<file path="src/rtl/uart_rx_datapath_pkg.sv">
// Shared constants and types for the UART receive datapath.
package uart_rx_datapath_pkg;

  // Bits captured after the start bit: up to 8 data, optional parity, stop.
  localparam int unsigned RX_FRAME_W = 10;

  // Idle line is all ones; used as the shift register reset value.
  localparam logic [RX_FRAME_W-1:0] RX_IDLE = 10'h3FF;

  // Decoded view of the captured frame.
  typedef struct packed {
    logic [7:0] data;
    logic       par;
    logic       stop;
    logic       perr;
  } rx_frame_t;

endpackage

</file>
<file path="src/rtl/uart_rx_datapath_rx_remap.sv">
// Combinational remap of the raw shift register into data/parity/stop fields.
module rx_remap
  import uart_rx_datapath_pkg::*;
(
  input  logic [RX_FRAME_W-1:0] sh_i,
  input  logic                  eight_i,
  input  logic                  pen_i,
  input  logic                  ohel_i,
  output rx_frame_t             frame_o
);

  logic [7:0] data;
  logic       par;
  logic       exp_par;

  // Pick the field positions; the last-received bits sit at the MSB end.
  always_comb begin
    data = 8'h00;
    par  = 1'b0;
    unique case ({eight_i, pen_i})
      2'b11: begin
        data = sh_i[7:0];
        par  = sh_i[8];
      end
      2'b10: data = sh_i[8:1];
      2'b01: begin
        data = {1'b0, sh_i[7:1]};
        par  = sh_i[8];
      end
      2'b00: data = {1'b0, sh_i[8:2]};
    endcase
  end

  // Bit 7 is forced to 0 in 7-bit mode, so XOR over all 8 bits is valid for both widths.
  always_comb begin
    exp_par      = (^data) ^ ohel_i;
    frame_o.data = data;
    frame_o.par  = par;
    frame_o.stop = sh_i[9];
    frame_o.perr = pen_i & (par ^ exp_par);
  end

endmodule

</file>
<file path="src/rtl/uart_rx_datapath.sv">
// UART receive datapath: serial shift register, frame remap and sticky status flags.
module uart_rx_datapath
  import uart_rx_datapath_pkg::*;
(
  input  logic       clk,
  input  logic       rst,
  input  logic       BTU,
  input  logic       START,
  input  logic       RX,
  input  logic       EIGHT,
  input  logic       PEN,
  input  logic       OHEL,
  input  logic       DONE,
  input  logic       CLR,
  output logic [7:0] REMAP_OUT,
  output logic       RXRDY,
  output logic       PERR,
  output logic       FERR,
  output logic       OVF
);

  logic [RX_FRAME_W-1:0] sh_q, sh_d;
  logic                  rxrdy_q, rxrdy_d;
  logic                  perr_q, perr_d;
  logic                  ferr_q, ferr_d;
  logic                  ovf_q, ovf_d;
  rx_frame_t             frame;

  rx_remap u_rx_remap (
    .sh_i    (sh_q),
    .eight_i (EIGHT),
    .pen_i   (PEN),
    .ohel_i  (OHEL),
    .frame_o (frame)
  );

  // Right shift one bit per bit time; held while the start bit is being validated.
  always_comb begin
    sh_d = sh_q;
    if (BTU && !START) begin
      sh_d = {RX, sh_q[RX_FRAME_W-1:1]};
    end
  end

  // Sticky flags: a DONE set takes priority over a same-cycle CLR.
  always_comb begin
    rxrdy_d = DONE                     | (rxrdy_q & ~CLR);
    perr_d  = (DONE & frame.perr)      | (perr_q  & ~CLR);
    ferr_d  = (DONE & ~frame.stop)     | (ferr_q  & ~CLR);
    ovf_d   = (DONE & rxrdy_q)         | (ovf_q   & ~CLR);
  end

  // State registers with synchronous reset.
  always_ff @(posedge clk) begin
    if (rst) begin
      sh_q    <= RX_IDLE;
      rxrdy_q <= 1'b0;
      perr_q  <= 1'b0;
      ferr_q  <= 1'b0;
      ovf_q   <= 1'b0;
    end else begin
      sh_q    <= sh_d;
      rxrdy_q <= rxrdy_d;
      perr_q  <= perr_d;
      ferr_q  <= ferr_d;
      ovf_q   <= ovf_d;
    end
  end

  assign REMAP_OUT = frame.data;
  assign RXRDY     = rxrdy_q;
  assign PERR      = perr_q;
  assign FERR      = ferr_q;
  assign OVF       = ovf_q;

endmodule

</file>
<file path="config.mk">
export PLATFORM = ihp-sg13g2
export DESIGN_NAME = uart_rx_datapath
export DESIGN_NICKNAME = d
export VERILOG_FILES = /design/src/rtl/uart_rx_datapath_pkg.sv /design/src/rtl/uart_rx_datapath_rx_remap.sv /design/src/rtl/uart_rx_datapath.sv
export SDC_FILE = /design/constraint.sdc
export NUM_CORES = 1
export LEC_CHECK = 0
export BUFFER_PORTS_ARGS = -buffer_cell sg13g2_buf_2
export CORE_MARGIN = 35
export CORE_UTILIZATION = 45
export DETAILED_ROUTE_END_ITERATION = 10
export PLACE_DENSITY = 0.68
export SLEW_MARGIN = 20
export SYNTH_ARGS = -nofsm -noshare
export SYNTH_HDL_FRONTEND = slang
export SYNTH_SLANG_ARGS = --single-unit
</file>
<file path="constraint.sdc">
create_clock -name clk -period 1.8 [get_ports clk]
set_input_delay 0.36 -clock clk [delete_from_list [all_inputs] [get_ports clk]]
set_output_delay 0.36 -clock clk [all_outputs]
set_load 0.02 [all_outputs]
</file>
; After elaboration in Yosys (flattened, before gate mapping)
; Cells that the tools add are included.
[totals]
reg_bits = 14
in_bits = 10
out_inout_bits = 12
word_cells = 31
[classes]
eq_ne = 3
mux = 2
bitwise = 16
n_reduce_logical = 5
[op_table]
columns = cell, count
row1 = $pmux W8 S4, 1
row2 = $and A1 B1 Y1, 8
row3 = $reduce_xor A8 Y1, 1
row4 = $eq A2 B2 Y1 const B, 2
row5 = $or A1 B1 Y1, 4
row6 = $eq A2 B1 Y1 const B, 1
row7 = $logic_not A2 Y1, 1
row8 = $not A1 Y1, 2
row9 = $reduce_or A2 Y1, 1
row10 = $xor A1 B1 Y1, 2
row11 = $logic_and A1 B1 Y1, 1
row12 = $logic_not A1 Y1, 1
row13 = $mux W1, 1

; Logic depth before layout (Yosys ltp)
[logic_depth]
word_depth = 8
depth_mapped = 9
depth_no_buf = 7

; Hierarchy
; A second synthesis with hierarchy kept.
[unflattened]
cells_unflattened = 108
area_unflattened_um2 = 1856.1
[modules_own_cells]
columns = mod, n_inst, cells_each, area_each_um2, seq_area_each_um2
row1 = uart_rx_datapath, 1, 51, 1128.6, 685.8
row2 = rx_remap, 1, 57, 727.6, 0.0

; Worst setup path before layout
; No wires, ideal clock.
[synth_path]
path_type = input -> output
startpoint = input port PEN
endpoint = output port REMAP_OUT[1]
arrival_time_ps = 981
t_required_ps = 1440
setup_slack_ps = 459
stages = 6
n_path_buf = 2
path_cell_list = buf_4 -> xnor2_1 -> nor2_1 -> or3_1 -> inv_2 -> buf_1
[synth_lines]
columns = element, line
row1 = "start, declared", uart_rx_datapath.sv:11  ; input logic PEN,
row2 = "end, declared", uart_rx_datapath.sv:15  ; output logic [7:0] REMAP_OUT,

; Worst setup path in the final report
[layout_path]
startpoint = input port EIGHT
endpoint = output port REMAP_OUT[1]
[layout_via]
elab_chain_cells = 2
elab_cells_between_ends = 5
cone_classes = eq/ne: 3 / mux: 1 / reduce/logical: 1
[layout_rtl]
columns = element, line
row1 = "start, declared", uart_rx_datapath.sv:10  ; input logic EIGHT,
row2 = $eq A2 B1 Y1 (tied with other cells), uart_rx_datapath_rx_remap.sv:20  ; unique case ({eight_i, pen_i})
row3 = $pmux W8 S4 *, uart_rx_datapath_rx_remap.sv:20
; Every way passes the cells marked *; elsewhere a longest branch is shown, timed or not.

==> summary.txt <==
Status
  – Status: completed

Route
  – Vias per inst: 5.53
  – Wirelength, routed: 3650 um
  – DR WL Metal4: 68 um
  – Routed Antenna Nets: 0
  – 1st-iter DRT viols: 30
  – Total number of vias: 901
  – DRT Metal2 WL: 2090 um
  – Average wire per standard cell: 22.4 um
  – DR WL Metal3: 1490 um
  – DRT Pass-1 Iters: 4
  – Post-route DRC violation count: 0

Worst setup path
  – RR Startpoint: sh_q[7]
  – CP most frequent cell: buf_2
  – Critical Path AT: 1080 ps
  – Stages on worst setup path: 6
  – R2R depth: 6
  – Max stage delay on crit path: 220 ps
  – Critical path launch point type: input pin
  – Worst path buffer plus inverter count: 3
  – CP top delay family: simple AND/OR/NAND/NOR gates
  – CP Max Fanout: 7
  – Critical R2R Capture: PERR
  – CP endpoint kind: output pin
  – R2r setup slk: 580 ps
  – CP Class: input pin to output pin
  – CP Launch Point: EIGHT
  – Setup crit end: REMAP_OUT[1]
  – Critical path cell sequence: buf_2, xnor2_1, nor2_1, or3_1, inv_2, buf_2
  – Critical Path RT: 1440 ps
  – CP max-delay cell: xnor2_1

Min path
  – Hold WC Path Type: input pin to flip-flop

STA
  – Final hold viol count: 0
  – Final period utilization: 0.803
  – Final slew viol count: 0
  – Crit path time final: 1440 ps
  – Max-fanout violation count: 0
  – Worst-margin pin slew: 230 ps
  – Fin Hold WS: 330 ps
  – RSZ-0062 raised after global routing: false
  – Max Clock Freq: 692 MHz
  – Clk_skew: 9.53 ps
  – Final Worst Setup Slack: 355 ps
  – Final Setup Violations: 0
  – TNS Setup: 0 ps
  – Rel. slew slack: 0.908

Pwr
  – Worst vdd ir: 4.95 mV
  – Comb power frac: 0.195
  – Pwr/cell area: 310 mW/mm^2
  – Leak Pwr: 118 nW
  – Total power: 0.636 mW
  – Flop pwr share: 0.655
  – Switching Fraction: 0.225
  – Clock Power Share: 0.150
  – NetSw: 0.143 mW
  – Internal power: 0.493 mW

Yosys
  – Post-synthesis sequential element count: 14
  – Cells after Synth: 135
  – Synth Warn #: 1
  – Sequential area share after synthesis: 0.371
  – Synth cell types: 29
  – Mean Syn Cell Area: 13.7 sq um
  – Synthesized area: 0.00185 sq mm
  – Yosys top cell area share: 0.371
  – Top cells by area, synth: dfrbpq_1 (37%), nand2_1 (7.1%), a22oi_1 (5.3%)
  – Area leader, netlist: dfrbpq_1

Floorplan
  – I/O Pins: 22
  – Row count: 16
  – Die height: 134 um
  – Die area: 0.0180 sq mm
  – X dimension of the die: 134 um
  – N_taps: 0
  – Initial core utilization: 0.479
  – Core ar.: 0.00386 sq mm

CTS
  – CTS clock-pin slew for the worst setup and hold paths: 70 ps
  – Cts bufs inserted: 3
  – Clock Latency Late Sink: 170 ps
  – Clock Tree Root: buf_2
  – CTS tree: done
  – Longest Clk Path Bufs: 2
  – H-tree depth: 1
  – Post_cts resized: 0
  – Post-CTS setup buffers: 0
  – Clock Sink Count: 14
  – Hold buffers post-CTS: 0

GRT
  – First-pass GRT wire length: 5690 um
  – Vias in the first global route: 905
  – Antenna violations before repair: 0
  – GRT Total Usage: 0.0274
  – GRT overflow: 0
  – Largest net degree at the start of global routing: 9

Place
  – Area after DPL: 0.00202 sq mm
  – Placed Cells: 160
  – Pre-CTS setup slack: 295 ps
  – Dpl hpwl: 3040 um
  – PortBufs: 21
  – RD Place Congestion: 0.485

Cells and area
  – Finished Layout Cells: 163
  – Final Util: 0.531
  – Antenna diodes: 0
  – Multi-input logic area: 925 sq um
  – Fin area: 0.00205 sq mm
  – Synth-to-Final Area Change: 10.8%
  – Nets@finish: 175
  – Share of cells above drive strength 1: 0.178
  – Filler cells: 252
  – Storage element area: 686 sq um

Job
  – Max cap viols: 0
cells in the final DEF (no fill, tap or decap), types with 2 or more instances in the layout:
master	netlist	layout
nor2_1	4	4
buf_1	12	6
o21ai_1	10	10
nand3_1	8	8
inv_2	2	2
dfrbpq_1	14	14
a22oi_1	9	9
a221oi_1	4	4
nand2_1	18	18
and2_1	2	2
a21oi_1	3	3
tiehi	1	14
nor2b_1	3	3
xor2_1	5	5
nand2b_1	8	8
and3_1	4	4
or3_1	2	2
inv_1	11	11
xnor2_1	5	5
buf_2	1	24
metal layers:
layer,track usage,share of wire,vias up
Metal1,-,-,495
Metal3,0.0370,0.41,16
Metal5,0,0,-
Metal4,0,0.019,0
Metal2,0.0769,0.57,390
cells by family after synthesis:
| family | after synthesis | synth area share |
|---|---|---|
| other | 1 | 0.00393 |
| buffers and inverters | 28 | 0.125 |
| AO/OA/AOI/OAI | 26 | 0.148 |
| XOR/XNOR | 10 | 0.0785 |
| flip-flops | 14 | 0.371 |
| AND/OR/NAND/NOR | 56 | 0.274 |
sequential cells by signal, indices dropped and copies added (netlist names):
name and cells:
sh_q 10, FERR 1, OVF 1, PERR 1, RXRDY 1
power by group through the flow:
stage | Clock (mW) | Sequential [mW] | Combinational [mW]
6_report | 0.0955 | 0.417 | 0.124
5_1_grt | 0.108 | 0.417 | 0.138
4_1_cts | 0.100 | 0.416 | 0.126
3_5_place_dp | 0 | 0.425 | 0.125
3_3_place_gp | 0 | 0.425 | 0.122
2_1_floorplan | 0 | 0.424 | 0.0940
final cells by class:
class                      instances  share of cell area
multi-input combinational         92               0.452
timing repair buffer              27               0.114
tie                               14              0.0496
clock buffer                       3              0.0133
inverter                          13              0.0363
sequential                        14               0.335
synthesized netlist by cell type, drive strengths merged:
cell	count
nand2	18
buf	15
dfrbpq	14
inv	13
o21ai	10
a22oi	9
nand2b	8
nand3	8
nor2	5
xnor2	5
xor2	5
a221oi	4
and3	4
a21oi	3
and2	3
nor2b	3
or3	2
and4	1
nand3b	1
nand4	1
nor3	1
or2	1
tiehi	1
worst min-delay path by stage:
stage / start / to / cells after the start
2_1_floorplan: sh_q[0] / sh_q[0] / 2
3_3_place_gp: FERR / FERR / 2
3_5_place_dp: OVF / OVF / 2
4_1_cts: rst / OVF / 2
5_1_grt: rst / OVF / 2
6_report: rst / OVF / 2
(Power assumes the default switching activity.)
